### src/rtl/cal_int4_pkg.sv
// Shared definitions for the int4 dual-lane calibration accumulator:
// FSM state encoding, product width and the saturating-add helper.
package cal_int4_pkg;

    typedef enum logic [1:0] {
        IDLE = 2'd0,
        ACC  = 2'd1,
        HOLD = 2'd2
    } state_t;

    localparam int unsigned PROD_W = 8;

    typedef struct packed {
        logic               clamp;
        logic signed [31:0] sum;
    } sat_res_t;

    // acc + addend clamped to the signed range of a 'width'-bit word
    function automatic sat_res_t sat_add(input logic signed [31:0]       acc,
                                         input logic signed [PROD_W-1:0] addend,
                                         input int unsigned              width);
        logic signed [33:0] s;
        logic signed [33:0] hi;
        logic signed [33:0] lo;
        sat_res_t           r;
        s  = 34'(acc) + 34'(addend);
        hi = (34'sd1 <<< (width - 1)) - 34'sd1;
        lo = -(34'sd1 <<< (width - 1));
        if (s > hi) begin
            r.clamp = 1'b1;
            r.sum   = 32'(hi);
        end else if (s < lo) begin
            r.clamp = 1'b1;
            r.sum   = 32'(lo);
        end else begin
            r.clamp = 1'b0;
            r.sum   = 32'(s);
        end
        return r;
    endfunction

endpackage

### src/rtl/cal_sat_add.sv
// One lane of saturating accumulation: ACC_W signed accumulator plus a
// PROD_W signed product, with a flag when the result was clamped.
module cal_sat_add
    import cal_int4_pkg::*;
#(
    parameter int ACC_W = 16
) (
    input  logic signed [ACC_W-1:0]  acc,
    input  logic signed [PROD_W-1:0] addend,
    output logic signed [ACC_W-1:0]  sum,
    output logic                     clamp
);

    sat_res_t res;

    // saturating add, narrowed back to the accumulator width
    always_comb begin
        res   = sat_add(32'(acc), addend, ACC_W);
        sum   = ACC_W'(res.sum);
        clamp = res.clamp;
    end

endmodule

### src/rtl/cal_acc_int4_x2.sv
// Dual-lane dot-product accumulator for paired int4 multiplier products.
// Groups of beats are summed with per-lane saturation; the finished group
// is held on a valid/ready output until consumed.
// Optional macro CAL_ACC_RELU_EN: negative final sums are reported as 0.
module cal_acc_int4_x2
    import cal_int4_pkg::*;
#(
    parameter int ACC_W = 16,
    parameter int CNT_W = 8
) (
    input  logic                     clk,
    input  logic                     rst,
    input  logic                     in_valid,
    output logic                     in_ready,
    input  logic                     in_last,
    input  logic signed [PROD_W-1:0] ac,
    input  logic signed [PROD_W-1:0] bc,
    output logic                     out_valid,
    input  logic                     out_ready,
    output logic signed [ACC_W-1:0]  sum_a,
    output logic signed [ACC_W-1:0]  sum_b,
    output logic                     ovf_a,
    output logic                     ovf_b,
    output logic [CNT_W-1:0]         beats
);

    state_t                  state;
    logic signed [ACC_W-1:0] acc_a, acc_b;
    logic signed [ACC_W-1:0] base_a, base_b;
    logic signed [ACC_W-1:0] next_a, next_b;
    logic                    clamp_a, clamp_b;
    logic                    sticky_a, sticky_b;
    logic                    grp_ovf_a, grp_ovf_b;
    logic [CNT_W-1:0]        cnt, next_cnt;
    logic                    accept, close;

    function automatic logic signed [ACC_W-1:0] finalize(input logic signed [ACC_W-1:0] s);
`ifdef CAL_ACC_RELU_EN
        return s[ACC_W-1] ? '0 : s;
`else
        return s;
`endif
    endfunction

    // a beat outside an open group starts from zero, so the same adder
    // serves both the first beat and the running accumulation
    always_comb begin
        in_ready  = !(out_valid && !out_ready);
        accept    = in_valid && in_ready;
        base_a    = (state == ACC) ? acc_a : '0;
        base_b    = (state == ACC) ? acc_b : '0;
        next_cnt  = (state == ACC) ? cnt + 1'b1 : '0;
        grp_ovf_a = ((state == ACC) && sticky_a) || clamp_a;
        grp_ovf_b = ((state == ACC) && sticky_b) || clamp_b;
        close     = in_last || (next_cnt == '1);
    end

    cal_sat_add #(.ACC_W(ACC_W)) u_lane_a (
        .acc    (base_a),
        .addend (ac),
        .sum    (next_a),
        .clamp  (clamp_a)
    );

    cal_sat_add #(.ACC_W(ACC_W)) u_lane_b (
        .acc    (base_b),
        .addend (bc),
        .sum    (next_b),
        .clamp  (clamp_b)
    );

    // group FSM: accumulate, close into the output registers, hold until taken
    always_ff @(posedge clk) begin
        if (rst) begin
            state     <= IDLE;
            out_valid <= 1'b0;
            sum_a     <= '0;
            sum_b     <= '0;
            ovf_a     <= 1'b0;
            ovf_b     <= 1'b0;
            beats     <= '0;
            acc_a     <= '0;
            acc_b     <= '0;
            cnt       <= '0;
            sticky_a  <= 1'b0;
            sticky_b  <= 1'b0;
        end else begin
            if (out_valid && out_ready) begin
                out_valid <= 1'b0;
            end
            if (accept) begin
                if (close) begin
                    out_valid <= 1'b1;
                    sum_a     <= finalize(next_a);
                    sum_b     <= finalize(next_b);
                    ovf_a     <= grp_ovf_a;
                    ovf_b     <= grp_ovf_b;
                    beats     <= next_cnt;
                    acc_a     <= '0;
                    acc_b     <= '0;
                    cnt       <= '0;
                    sticky_a  <= 1'b0;
                    sticky_b  <= 1'b0;
                    state     <= HOLD;
                end else begin
                    acc_a     <= next_a;
                    acc_b     <= next_b;
                    cnt       <= next_cnt;
                    sticky_a  <= grp_ovf_a;
                    sticky_b  <= grp_ovf_b;
                    state     <= ACC;
                end
            end else if ((state == HOLD) && out_ready) begin
                state <= IDLE;
            end
        end
    end

endmodule
### config.mk
export PLATFORM = ihp-sg13g2
export DESIGN_NAME = cal_acc_int4_x2
export DESIGN_NICKNAME = d
export VERILOG_FILES = /design/src/rtl/cal_int4_pkg.sv /design/src/rtl/cal_sat_add.sv /design/src/rtl/cal_acc_int4_x2.sv
export SDC_FILE = /design/constraint.sdc
export NUM_CORES = 1
export LEC_CHECK = 0
export ABC_AREA = 1
export BUFFER_PORTS_ARGS = -buffer_cell sg13g2_buf_2
export CORE_UTILIZATION = 55
export DETAILED_ROUTE_END_ITERATION = 10
export PLACE_DENSITY = 0.73
export SYNTH_ARGS = -nofsm -noshare
export SYNTH_HDL_FRONTEND = slang
export SYNTH_HIERARCHICAL = 1
export SYNTH_SLANG_ARGS = --single-unit
### constraint.sdc
create_clock -name clk -period 3.2 [get_ports clk]
set_clock_uncertainty 0.2 [all_clocks]
set_input_delay 0.16 -clock clk [delete_from_list [all_inputs] [get_ports clk]]
set_output_delay 0.16 -clock clk [all_outputs]
set_load 0.01 [all_outputs]
* Word level (Yosys, flattened, before mapping)
Cells that the tools add are included.
** Storage, ports and cells
- Bits in registers :: 87
- Input bits :: 21
- Output and inout port bits :: 44
- Logic and storage cells :: 53
** Cells by class
- Add/subtract/negate cells :: 3
- Order comparisons :: 4
- Equality and inequality tests :: 3
- Muxes and demuxes :: 18
- Reductions and logical operators :: 13
** Operator list (count)
- 33-bit two-way mux :: 4
- 34-bit by 16-bit greater-than comparator with 1-bit output (second input constant) :: 2
- 34-bit by 16-bit less-than comparator with 1-bit output (second input constant) :: 2
- 16-bit two-way mux :: 4
- 16-bit by 8-bit adder with 17-bit output :: 2
- 8-bit two-way mux :: 2
- 8-bit by 1-bit adder with 8-bit output (second input constant) :: 1
- 8-bit equality test (second input constant) :: 1
- 1-bit logical AND :: 6
- 2-bit two-way mux :: 3
- 1-bit two-way mux :: 5
- 1-bit logical OR :: 3
- 2-bit by 1-bit equality test with 1-bit output (second input constant) :: 1
- 2-bit equality test (second input constant) :: 1
- 1-bit zero test :: 2
- 2-bit AND reduction :: 1
- 2-bit nonzero test :: 1

* Depth between registers and ports, before layout
Gate-level depths: netlist (run 1).
- Word-level depth :: 8
- Mapped depth :: 31
- Gate-level depth less buffers :: 28

* Modules after synthesis
Netlist (run 1), hierarchy kept.
** Modules (own cells, without submodules)
- cal_acc_int4_x2 :: times used 1, cells an instance 526, area an instance 7968.8 um^2, sequential area each 4262.0 um^2
- cal_sat_add :: times used 2, cells an instance 121, area an instance 1275.5 um^2, sequential area each 0.0 um^2

* Least setup slack after synthesis (run 1)
OpenSTA, ideal clock, no wires.
- Kind :: reg2reg
- Start point :: reg state[0]
- End point :: reg ovf_a
- Arrival :: 2.300 ns
- Data required time :: 2.882 ns
- Path slack :: 0.582 ns
- Cell stages (with the launch flop) :: 32
- Clock period less this slack :: 2.618 ns
- Cell sequence :: dfrbpq_1 inv_1 nor2_1 buf_2 inv_1 buf_1 nor2b_1 nand2_2 o21ai_1 nand2_1 nand2_2 nand2_2 nand2_2 nand2_2 nand2_2 nand2_2 nand3_1 nand3_1 nand2_1 nand3_1 nand2_1 nand3_1 nand2_1 nand3_1 nand3_1 buf_8 buf_16 nand2_2 a21oi_1 nand3_1 nand2_1 nor2_1
** On the way
- Word-level cells in the longest chain between the ends :: 7
- Elaborated cells on any way between the ends :: 13
** Ends and longest elaborated chain
- from (decl) :: line cal_acc_int4_x2.sv:27 : state_t state;
- from (signal assigned) :: line cal_acc_int4_x2.sv:75 : state <= IDLE;
- from (signal assigned) :: line cal_acc_int4_x2.sv:104 : state <= HOLD;
- from (signal assigned) :: line cal_acc_int4_x2.sv:111 : state <= ACC;
- 2-bit by 1-bit equality test with 1-bit output (*) :: line cal_acc_int4_x2.sv:50 : base_a = (state == ACC) ? acc_a : '0;
- 16-bit two-way mux (*) :: line cal_acc_int4_x2.sv:50
- net base_a[0] :: line cal_acc_int4_x2.sv:29 : logic signed [ACC_W-1:0] base_a, base_b;
- 16-bit by 8-bit adder with 17-bit output (*) :: line cal_int4_pkg.sv:26 : s = 34'(acc) + 34'(addend);
- 34-bit by 16-bit less-than comparator with 1-bit output :: line cal_int4_pkg.sv:32 : end else if (s < lo) begin
- 33-bit two-way mux :: line cal_int4_pkg.sv:32
- 33-bit two-way mux (*) :: line cal_int4_pkg.sv:29 : if (s > hi) begin
- net clamp_a :: line cal_acc_int4_x2.sv:31 : logic clamp_a, clamp_b;
- 1-bit logical OR (*) :: line cal_acc_int4_x2.sv:53 : grp_ovf_a = ((state == ACC) && sticky_a) || clamp_a;
- to (signal assigned) :: line cal_acc_int4_x2.sv:96 : ovf_a <= grp_ovf_a;
- to (decl) :: line cal_acc_int4_x2.sv:22 : output logic ovf_a,
The timed path passes the listed nets; every way through them passes the cells marked *.
A chain may end at the register's enable or synchronous reset.

* Final worst setup path (run 1)
- Start point :: reg state[0]
- End point :: reg sum_a[5]
** On the way
- Word-level cells in the longest chain between the ends :: 6
- Elaborated cells on any way between the ends :: 11
** Ends and longest elaborated chain
- 2-bit by 1-bit equality test with 1-bit output (*) :: line cal_acc_int4_x2.sv:50
- 16-bit two-way mux (*) :: line cal_acc_int4_x2.sv:50
- net base_a[1] :: line cal_acc_int4_x2.sv:29
- 16-bit by 8-bit adder with 17-bit output (*) :: line cal_int4_pkg.sv:26
- 34-bit by 16-bit less-than comparator with 1-bit output :: line cal_int4_pkg.sv:32
- 33-bit two-way mux :: line cal_int4_pkg.sv:32
- 33-bit two-way mux (*) :: line cal_int4_pkg.sv:29
- net next_a[5] :: line cal_acc_int4_x2.sv:30 : logic signed [ACC_W-1:0] next_a, next_b;
- to (signal assigned) :: line cal_acc_int4_x2.sv:94 : sum_a <= finalize(next_a);
- to (decl) :: line cal_acc_int4_x2.sv:20 : output logic signed [ACC_W-1:0] sum_a,
Marked as above.

==> load_flow_metrics.sql, run 1 <==
INSERT INTO impl_metrics (metric_group, metric, value, unit) VALUES
('detailed_routing', 'wl_per_cell', '20.7', 'um'),
('job', 'maxCapViolations', '0', ''),
('worst_setup_path', 'arrival', '2920', 'ps'),
('floorplanning', 'die_height', '173', 'um'),
('cts', 'clock_path_buffers', '2', ''),
('power_and_ir_drop', 'power_per_cell_area', '207', 'mW/mm2'),
('sta', 'min_period_over_period', '0.907', ''),
('floorplanning', 'num_io_pins', '65', ''),
('floorplanning', 'floorplan.die.width', '173', 'um'),
('placement', 'buffer_ports.inserted', '64', ''),
('sta', 'timing.final.crit_period', '2900', 'ps'),
('run_status', 'violations', 'fanout limit', ''),
('detailed_routing', 'dr_wl_metal4', '816', 'um'),
('worst_setup_path', 'cp.buffers_inverters', '4', ''),
('power_and_ir_drop', 'combinationalPowerShare', '0.113', ''),
('hold_path', 'hp-class', 'in -> reg', ''),
('sta', 'tns', '0', 'ps'),
('floorplanning', 'die_area', '0.0300', 'mm2'),
('cts', 'h_tree_depth', '4', ''),
('power_and_ir_drop', 'power.ir.vdd_worst', '2.27', 'mV'),
('sta', 'relSlewSlack', '0.877', ''),
('worst_setup_path', 'cp_max_fo', '8', ''),
('cts', 'tritoncts', 'done', ''),
('power_and_ir_drop', 'power.internal', '2.03', 'mW'),
('floorplanning', 'placeableCoreArea', '0.0187', 'mm2'),
('worst_setup_path', 'crit_path_start_kind', 'register', ''),
('power_and_ir_drop', 'total_leakage_power', '458', 'nW'),
('power_and_ir_drop', 'seq_power_share', '0.617', ''),
('cells_and_area', 'layout_commonest_cell', 'nand2_1', ''),
('detailed_routing', 'post-route-drc-count', '0', ''),
('detailed_routing', 'route.vias.total', '5359', ''),
('detailed_routing', 'drt-vias-per-instance', '5.52', ''),
('detailed_routing', 'detailedRoute.firstIterationViolations', '352', ''),
('sta', 'setup_repair_after_global_routing_missed_its_margin', 'false', ''),
('yosys', 'dominantRegCellSynth', 'dfrbpq_1', ''),
('grt', 'grt_first_pass_wirelength', '32.9', 'mm'),
('cells_and_area', 'final_core_util', '0.646', ''),
('grt', 'grt_pass1_vias', '5217', ''),
('run_status', 'run_status', 'finished with violations', ''),
('worst_setup_path', 'critical_path_required', '3220', 'ps'),
('cts', 'clock_latency', '350', 'ps'),
('sta', 'number_of_max_fanout_violations_in_the_final_report', '1', ''),
('cts', 'number_of_buffers_created_by_cts', '17', ''),
('cts', 'clock_sink_count', '87', ''),
('yosys', 'yosysUniqueCellTypes', '24', ''),
('detailed_routing', 'dr.pass1.iters', '5', ''),
('grt', 'grt_antenna_before_repair', '0', ''),
('worst_setup_path', 'slowest_delay', '180', 'ps'),
('grt', 'overflow', '0', ''),
('detailed_routing', 'antenna_violating_nets_post_route', '0', ''),
('floorplanning', 'placementRows', '36', ''),
('yosys', 'syn-instance-count', '768', ''),
('yosys', 'synth-warning-count', '5', ''),
('yosys', 'syn_avg_cell_area', '13.7', 'um2'),
('grt', 'grt_max_degree', '17', ''),
('sta', 'slew_violations', '0', ''),
('cells_and_area', 'most_used_cells_in_the_layout_excluding_fill_and_tap_cells', 'nand2_1, dfrbpq_1, tiehi', ''),
('worst_setup_path', 'timing.critical_path.max_delay_family', 'simple AND/OR/NAND/NOR gates', ''),
('floorplanning', 'effective_utilization_at_floorplan', '0.561', ''),
('placement', 'dp.cells', '937', ''),
('yosys', 'ys_seq_area_frac', '0.405', ''),
('cells_and_area', 'layout_area_overhead', '15.1', '%'),
('power_and_ir_drop', 'clockPowerShare', '0.270', ''),
('cells_and_area', 'layout.nets', '984', ''),
('worst_setup_path', 'path_common_cell', 'nand2_2', ''),
('cells_and_area', 'layoutNonFillerInstCount', '970', ''),
('power_and_ir_drop', 'netSwitchingPower', '476', 'uW'),
('sta', 'max_freq', '0.345', 'GHz'),
('worst_setup_path', 'crit_slowest_cell', 'buf_2', ''),
('floorplanning', 'tap_cells', '0', ''),
('cells_and_area', 'drive_gt1_frac', '0.154', '');
## per-layer routing
| metal | GRT usage | part of all wire |
|---|---|---|
| Metal5 | 0 | 0.00015 |
| Metal4 | 0.000599 | 0.041 |
| Metal3 | 0.133 | 0.40 |
| Metal2 | 0.255 | 0.56 |
## power by group through the flow
stage,Sequential (mW),Clock (mW),Combinational (mW)
2_1_floorplan,1.57,0,0.196
5_1_grt,1.55,0.739,0.316
4_1_cts,1.55,0.694,0.282
6_report,1.55,0.678,0.283
3_5_place_dp,1.56,0,0.277
3_3_place_gp,1.56,0,0.271
## logic make-up after synthesis
logic type / count (synthesis) / share of synthesized area
flops: 87 / 0.405
simple gates: 474 / 0.384
compound gates: 69 / 0.0595
xor+xnor: 50 / 0.0690
other cells: 1 / 0.000690
buf+inv: 87 / 0.0819
## registers in the layout, summed over array words and instances, names as in the netlist
name / flops
sum_a: 16
out_valid: 1
sticky_b: 1
acc_b: 16
ovf_a: 1
state: 2
acc_a: 16
sum_b: 16
sticky_a: 1
cnt: 8
ovf_b: 1
beats: 8
## worst paths after layout
check	startpoint	end	slack, ps	cells after the start
min	in_valid	cnt[2]$_SDFFE_PP0P_	30	5
max reg2reg	state[0]$_SDFFE_PP0P_	sum_a[5]$_SDFFE_PP0P_	300	28
max	state[0]$_SDFFE_PP0P_	sum_a[5]$_SDFFE_PP0P_	300	28
min reg2reg	beats[2]$_SDFFE_PP0P_	beats[2]$_SDFFE_PP0P_	90	2
## cell usage after synthesis (6+ instances only)
cell type  number  area share
dfrbpq_1       87        0.41
buf_2          11      0.0095
nand2_1       193        0.13
nor2_1         37       0.026
o21ai_1        18       0.016
nand2b_1       21       0.018
buf_1          26       0.018
xnor2_1         6      0.0083
buf_8           9       0.020
xor2_1         44       0.061
a21oi_1        51       0.044
inv_1          36       0.019
nand4_1        16       0.017
nand3_1        84       0.072
nand2_2        60       0.062
nor2b_1        55       0.047
## worst min-delay path: cells and delay by family
kind	cells	cell delay (ps)
buf+inv	2	190
simple gates	2	120
compound gates	1	60
## metrics by stage
stage               setup WS [ps]  hold WS (ps)  total power, mW  instance area, um2
finish                        299          28.9             2.51               12100
global route                 12.0          48.4             2.60               12100
CTS                           141          21.0             2.52               12100
detailed placement            159          86.8             1.84               11600
global placement              370          81.2             1.83               11600
floorplan                     582          80.2             1.76               11100
## final cells by class
class / count / area (um2)
Inverter: 36 / 196
Clock inverter: 9 / 49.0
Timing Repair Buffer: 141 / 1190
Fill cell: 1066 / 6640
Sequential cell: 87 / 4260
Tie cell: 87 / 631
Multi-Input combinational cell: 593 / 5390
Clock buffer: 17 / 392
## timing repair
action / 4_1_cts / 5_1_grt
setup endpoints to repair: 0 / 24
hold buffers: 5 / 0
setup buffers: 0 / 2
gates resized for setup: 0 / 4
hold endpoints to repair: 28 / 0
Power figures use the tool's default switching activity.
==> run 2, diff against run 1 <==
--- a/config.mk
+++ b/config.mk
@@ -7,9 +7,10 @@
 export LEC_CHECK = 0
 export ABC_AREA = 1
 export BUFFER_PORTS_ARGS = -buffer_cell sg13g2_buf_2
-export CORE_UTILIZATION = 55
+export CORE_UTILIZATION = 54
 export DETAILED_ROUTE_END_ITERATION = 10
-export PLACE_DENSITY = 0.73
+export PLACE_DENSITY = 0.75
+export RECOVER_POWER = 100
 export SYNTH_ARGS = -nofsm -noshare
 export SYNTH_HDL_FRONTEND = slang
 export SYNTH_HIERARCHICAL = 1
==> constraint.sdc (replaced) <==
create_clock -name clk -period 2.4 [get_ports clk]
set_clock_uncertainty 0.2 [all_clocks]
set_input_delay 0.12 -clock clk [delete_from_list [all_inputs] [get_ports clk]]
set_output_delay 0.12 -clock clk [all_outputs]
set_load 0.01 [all_outputs]
==> run 2 against run 1 <==
  * The run ends with fanout limit, setup timing unresolved
  * Sequential power grew 34%
  * Design area is 11% higher
  * Clock power rose by 120%
  * Die area increased by 1.5%
  * Total power increased by 58%
  * Fmax is 9.0% higher
  * Wire length increased by 9.1%
  * Critical path depth increased by 1
  * Register-to-register slack got worse by 560 ps
  * First-iteration DRC count fell by 8.5%
  * Global-route usage increased by 0.62 points
  * Sequential share of layout area shrank 3.4 points
  * Highest routed layer is now Metal4
==> load_flow_metrics.sql, run 2 (synthesized netlist as in run 1, its figures left out) <==
INSERT INTO impl_metrics (metric_group, metric, value, unit) VALUES
('run_status', 'run_status', 'finished with violations', ''),
('run_status', 'violations', 'fanout limit, setup timing', ''),
('sta', 'setup-violations-final', '67', ''),
('hold_path', 'hp-class', 'in -> reg', ''),
('floorplanning', 'num_io_pins', '65', ''),
('cells_and_area', 'most_used_cells_in_the_layout_excluding_fill_and_tap_cells', 'buf_1, nand2_1, dfrbpq_1, tiehi, nand2_2', ''),
('hold_path', 'min-delay-start', 'in_last', ''),
('detailed_routing', 'metal2_length', '12.3', 'mm'),
('grt', 'grtUsageTotal', '0.0995', ''),
('detailed_routing', 'dr.pass1.iters', '5', ''),
('grt', 'overflow', '0', ''),
('cells_and_area', 'layout.nets', '1085', ''),
('worst_setup_path', 'slowest_delay', '180', 'ps'),
('worst_setup_path', 'path_common_cell', 'nand2_2', ''),
('grt', 'grt.metal2_usage', '0.273', ''),
('floorplanning', 'placeableCoreArea', '0.0189', 'mm2'),
('detailed_routing', 'detailedRoute.firstIterationViolations', '322', ''),
('grt', 'grt_first_pass_wirelength', '35.5', 'mm'),
('grt', 'grtUsagemetal3', '0.140', ''),
('cts', 'clock_path_buffers', '2', ''),
('power_and_ir_drop', 'power_per_cell_area', '295', 'mW/mm2'),
('placement', 'buffer_ports.inserted', '64', ''),
('floorplanning', 'placementRows', '36', ''),
('detailed_routing', 'drt-total-wl', '21.9', 'mm'),
('sta', 'timing.final.crit_period', '2660', 'ps'),
('job', 'maxCapViolations', '0', ''),
('worst_setup_path', 'critical_path_required', '2370', 'ps'),
('floorplanning', 'die_height', '175', 'um'),
('worst_setup_path', 'cp_max_fo', '8', ''),
('grt', 'grt-busiest-layer', 'Metal2', ''),
('detailed_routing', 'dr_wl_metal4', '952', 'um'),
('cts', 'clock_sink_count', '87', ''),
('cts', 'clock_latency', '300', 'ps'),
('cells_and_area', 'layout_commonest_cell', 'buf_1', ''),
('grt', 'groute.layer.metal4.usage', '0.00104', ''),
('detailed_routing', 'post-route-drc-count', '0', ''),
('power_and_ir_drop', 'total_leakage_power', '423', 'nW'),
('cells_and_area', 'final_core_util', '0.709', ''),
('sta', 'timing_hold_violations_final', '0', ''),
('sta', 'slew_violations', '0', ''),
('cts', 'clockRootBuffer', 'buf_8', ''),
('detailed_routing', 'wl_per_cell', '20.5', 'um'),
('cts', 'tritoncts', 'done', ''),
('detailed_routing', 'metal3WireLength', '8.66', 'mm'),
('detailed_routing', 'drt-vias-per-instance', '5.36', ''),
('cts', 'number_of_buffers_created_by_cts', '17', ''),
('worst_setup_path', 'setup.worst_path.end_class', 'register', ''),
('cells_and_area', 'layout_area_overhead', '27.6', '%'),
('cells_and_area', 'drive_gt1_frac', '0.159', ''),
('detailed_routing', 'route.vias.total', '5742', ''),
('grt', 'grt_max_degree', '17', ''),
('worst_setup_path', 'crit_path_start_kind', 'register', ''),
('worst_setup_path', 'setup.worst_path.start', 'state[0]$_SDFFE_PP0P_', ''),
('worst_setup_path', 'crit_slowest_cell', 'dfrbpq_1', ''),
('worst_setup_path', 'critical_path.reg2reg.startpoint', 'state[0]$_SDFFE_PP0P_', ''),
('floorplanning', 'floorplan.die.width', '175', 'um'),
('sta', 'number_of_max_fanout_violations_in_the_final_report', '1', ''),
('worst_setup_path', 'arrival', '2630', 'ps'),
('placement', 'place_hpwl', '16.1', 'mm'),
('sta', 'setup_repair_after_global_routing_missed_its_margin', 'true', ''),
('cts', 'h_tree_depth', '4', ''),
('sta', 'max_freq', '0.376', 'GHz'),
('cts', 'clk_pin_slew', '30', 'ps'),
('placement', 'pre_cts_ws', '-170', 'ps'),
('cells_and_area', 'num_antenna_cells', '0', ''),
('sta', 'fin_ws', '-261', 'ps'),
('floorplanning', 'tap_cells', '0', ''),
('sta', 'max_slew.worst_pin.slew', '200', 'ps'),
('detailed_routing', 'antenna_violating_nets_post_route', '0', ''),
('floorplanning', 'die_area', '0.0305', 'mm2'),
('sta', 'relSlewSlack', '0.920', ''),
('grt', 'grt_pass1_vias', '5626', ''),
('sta', 'min_period_over_period', '1.11', ''),
('power_and_ir_drop', 'power.ir.vdd_worst', '11.7', 'mV'),
('floorplanning', 'effective_utilization_at_floorplan', '0.555', ''),
('worst_setup_path', 'crit_type', 'reg -> reg', ''),
('placement', 'place.gp.congestion', '0.486', ''),
('grt', 'grt_antenna_before_repair', '0', '');
==> run 2: cell type report <==
class,instances,area (um2)
Timing Repair Buffer,242,1960
Clock buffer,17,749
Multi-Input combinational cell,593,5570
Fill cell,930,5520
Tie cell,87,631
Inverter,36,203
Clock inverter,9,49.0
Sequential cell,87,4260
==> run 2: critical path, delay by kind of cell (launching register included) <==
kind	cells	cell delay, ps
simple gates	22	1510
compound gates	2	240
flops	1	180
buf+inv	5	390
==> run 2: where the power goes <==
| group | switching, mW | internal (mW) |
|---|---|---|
| clock | 0.472 | 1.01 |
| combinational | 0.242 | 0.166 |
| sequential | 0.0221 | 2.05 |
==> run 2: per-stage QoR <==
step	area (um2)	TNS [ps]	hold slack, ps	total power [mW]	instances
2_1_floorplan	11200	-16.4	76.3	2.36	854
3_3_place_gp	11800	-981	81.0	2.45	957
3_5_place_dp	11800	-6520	84.9	2.46	957
4_1_cts	13300	-894	18.1	3.97	1058
5_1_grt	13400	-27570	37.1	4.09	1071
6_report	13400	-10880	35.1	3.96	1071
==> run 2: metal layers <==
layer,up-vias,part of all wire
Metal4,0,0.043
Metal3,183,0.39
Metal5,-,0
Metal2,2535,0.56
Metal1,3024,-
==> run 2: final timing paths <==
path	end	slack (ps)	cells after the start
max	acc_a[5]$_SDFFE_PP0P_	-260	29
min	sticky_a$_SDFFE_PP0P_	40	5
max reg2reg	acc_a[5]$_SDFFE_PP0P_	-260	29
min reg2reg	sum_a[8]$_SDFFE_PP0P_	90	2
==> run 2: what timing repair did <==
action / in CTS / in global routing
setup buffers: 71 / 18
endpoints found under the setup margin: 65 / 69
gates cloned: 0 / 0
hold endpoints to repair: 16 / 0
pin swaps: 23 / 22
hold buffers: 5 / 0
gates resized for setup: 22 / 26
==> run 3, diff against run 2 <==
==> constraint.sdc (replaced) <==
create_clock -name clk -period 2.23 [get_ports clk]
set_clock_uncertainty 0.2 [all_clocks]
set_input_delay 0.1115 -clock clk [delete_from_list [all_inputs] [get_ports clk]]
set_output_delay 0.1115 -clock clk [all_outputs]
set_load 0.01 [all_outputs]
==> run 3 against run 2 <==
  * The flow still finishes with violations (fanout limit, setup timing)
  * Via count grew 3.1%
  * Sequential power grew 8%
  * Combinational power grew 11%
  * Die area is the same
  * Core utilization grew 1.3 points
  * Register-to-register slack lost 150 ps
  * Total power grew 7.9%
  * Sequential share of layout area shrank 0.56 points
  * Sequential cell count is the same
  * Global-route usage is essentially flat
  * Clock power grew 7%
  * Critical path type unchanged
==> load_flow_metrics.sql, run 3 (synthesized netlist as in run 1, its figures left out) <==
INSERT INTO impl_metrics (metric_group, metric, value, unit) VALUES
('detailed_routing', 'drt-total-wl', '22.2', 'mm'),
('cts', 'tritoncts', 'done', ''),
('cts', 'clock_sink_count', '87', ''),
('sta', 'max_slew.worst_pin.slew', '349', 'ps'),
('worst_setup_path', 'path_common_cell', 'nand2_2', ''),
('hold_path', 'hp-class', 'in -> reg', ''),
('detailed_routing', 'antenna_violating_nets_post_route', '0', ''),
('detailed_routing', 'post-route-drc-count', '0', ''),
('worst_setup_path', 'timing.reg2reg.setup_slack', '-410', 'ps'),
('worst_setup_path', 'arrival', '2600', 'ps'),
('worst_setup_path', 'r2r_cells', '30', ''),
('run_status', 'run_status', 'finished with violations', ''),
('sta', 'slew_violations', '0', ''),
('placement', 'place_hpwl', '16.4', 'mm'),
('detailed_routing', 'wl_per_cell', '20.3', 'um'),
('power_and_ir_drop', 'power.ir.vdd_worst', '7.48', 'mV'),
('grt', 'grt_antenna_before_repair', '0', ''),
('grt', 'grtUsageTotal', '0.0993', ''),
('sta', 'timing.final.crit_period', '2640', 'ps'),
('detailed_routing', 'drt-vias-per-instance', '5.41', ''),
('cells_and_area', 'layout.nets', '1108', ''),
('floorplanning', 'effective_utilization_at_floorplan', '0.555', ''),
('sta', 'min_period_over_period', '1.19', ''),
('grt', 'grt_max_degree', '17', ''),
('sta', 'timing_hold_violations_final', '0', ''),
('placement', 'place.gp.congestion', '0.507', ''),
('worst_setup_path', 'setup.worst_path.end_class', 'register', ''),
('sta', 'fin_ws', '-413', 'ps'),
('worst_setup_path', 'cp_max_fo', '6', ''),
('worst_setup_path', 'critical_path_required', '2190', 'ps'),
('floorplanning', 'die_height', '175', 'um'),
('sta', 'relSlewSlack', '0.861', ''),
('sta', 'setup_repair_after_global_routing_missed_its_margin', 'true', ''),
('cts', 'clk_pin_slew', '30', 'ps'),
('worst_setup_path', 'r2r_end', 'acc_b[9]$_SDFFE_PP0P_', ''),
('placement', 'dp.cells', '1007', ''),
('detailed_routing', 'dr.pass1.iters', '5', ''),
('worst_setup_path', 'critical_path.reg2reg.startpoint', 'state[0]$_SDFFE_PP0P_', ''),
('worst_setup_path', 'crit_slowest_cell', 'dfrbpq_1', ''),
('cells_and_area', 'num_antenna_cells', '0', ''),
('run_status', 'violations', 'fanout limit, setup timing', ''),
('cells_and_area', 'layout_commonest_cell', 'buf_1', ''),
('detailed_routing', 'route.vias.total', '5920', ''),
('hold_path', 'hold_path_depth', '6', ''),
('sta', 'max_freq', '0.378', 'GHz'),
('cells_and_area', 'drive_gt1_frac', '0.148', ''),
('sta', 'setup-violations-final', '68', ''),
('job', 'maxCapViolations', '0', ''),
('floorplanning', 'placeableCoreArea', '0.0189', 'mm2'),
('cts', 'clock_path_buffers', '2', ''),
('worst_setup_path', 'crit_path_start_kind', 'register', ''),
('floorplanning', 'num_io_pins', '65', ''),
('detailed_routing', 'detailedRoute.firstIterationViolations', '304', ''),
('grt', 'overflow', '0', ''),
('power_and_ir_drop', 'power_per_cell_area', '313', 'mW/mm2'),
('floorplanning', 'placementRows', '36', ''),
('detailed_routing', 'dr_wl_metal4', '945', 'um'),
('sta', 'number_of_max_fanout_violations_in_the_final_report', '1', ''),
('cells_and_area', 'most_used_cells_in_the_layout_excluding_fill_and_tap_cells', 'buf_1, nand2_1, dfrbpq_1, tiehi, nand3_1', ''),
('power_and_ir_drop', 'total_leakage_power', '418', 'nW'),
('worst_setup_path', 'crit_type', 'reg -> reg', ''),
('floorplanning', 'tap_cells', '0', ''),
('detailed_routing', 'metal2_length', '12.1', 'mm'),
('cts', 'clock_latency', '300', 'ps'),
('placement', 'buffer_ports.inserted', '64', ''),
('cts', 'number_of_buffers_created_by_cts', '17', ''),
('hold_path', 'worstHoldEndpoint', 'acc_a[0]$_SDFFE_PP0P_', ''),
('cells_and_area', 'layoutNonFillerInstCount', '1094', ''),
('floorplanning', 'die_area', '0.0305', 'mm2'),
('grt', 'grt_pass1_vias', '5804', ''),
('cells_and_area', 'layout_area_overhead', '29.9', '%'),
('cts', 'h_tree_depth', '4', ''),
('floorplanning', 'floorplan.die.width', '175', 'um'),
('cts', 'clockRootBuffer', 'buf_8', ''),
('worst_setup_path', 'slowest_delay', '180', 'ps'),
('sta', 'hold_slack', '40.5', 'ps'),
('grt', 'grt_first_pass_wirelength', '35.8', 'mm'),
('detailed_routing', 'metal3WireLength', '9.12', 'mm'),
('hold_path', 'min-delay-start', 'ac[0]', '');
run 3: worst max path at each step:
stage,start,to,slack (ps),cells past startpoint
finish,state[0]$_SDFFE_PP0P_,acc_b[9]$_SDFFE_PP0P_,-410,30
global route,state[0]$_SDFFE_PP0P_,acc_b[9]$_SDFFE_PP0P_,-570,30
CTS,state[0]$_SDFFE_PP0P_,acc_a[2]$_SDFFE_PP0P_,-250,28
detailed placement,state[0]$_SDFFE_PP0P_,acc_a[8]$_SDFFE_PP0P_,-280,26
global placement,state[0]$_SDFFE_PP0P_,acc_a[8]$_SDFFE_PP0P_,-210,26
floorplan,state[0]$_SDFFE_PP0P_,sticky_a$_SDFFE_PP0P_,-160,31
run 3: area by class of cell:
cell class / instances / area (um2)
clock buffer: 17 / 749
inverter: 36 / 212
sequential: 87 / 4260
fill: 902 / 5280
timing repair buffer: 265 / 2200
multi-input combinational: 593 / 5560
clock inverter: 9 / 49.0
tie: 87 / 631
run 3: through the flow:
step / worst slack, ps / TNS, ps / util / power, mW / instance area [um2]
after global placement: -208 / -8410 / 0.643 / 2.65 / 12200
after global routing: -569 / -35920 / 0.721 / 4.40 / 13700
after detailed placement: -280 / -14100 / 0.643 / 2.66 / 12200
after CTS: -250 / -12820 / 0.706 / 4.27 / 13400
after floorplan: -163 / -6860 / - / 2.54 / 11200
final: -413 / -19860 / 0.721 / 4.27 / 13700
run 3: per-layer routing:
layer   global-route usage  share of wire
Metal2               0.265           0.55
Metal3               0.145           0.41
Metal4             0.00148          0.043
Metal5                   0        0.00072
run 3: timing repair:
item                       in CTS  in global routing
setup endpoints to repair      68                 68
gates resized for setup         9                 43
hold buffers                    7                  1
pin swaps                      12                 40
hold endpoints to repair       15                  5
setup buffers                  42                 27
run 3: critical path: cells and delay by family, from the launching register on:
| family | cells | cell delay [ps] |
|---|---|---|
| xor gates and xnor gates | 1 | 120 |
| AOI/OAI and AO/OA | 2 | 220 |
| and+or+nand+nor | 16 | 1050 |
| DFF | 1 | 180 |
| buffers and inverters | 11 | 750 |
run 3: report_power, final:
part / switching [mW] / internal (mW)
combinational: 0.265 / 0.188
sequential: 0.0222 / 2.20
clock: 0.506 / 1.08
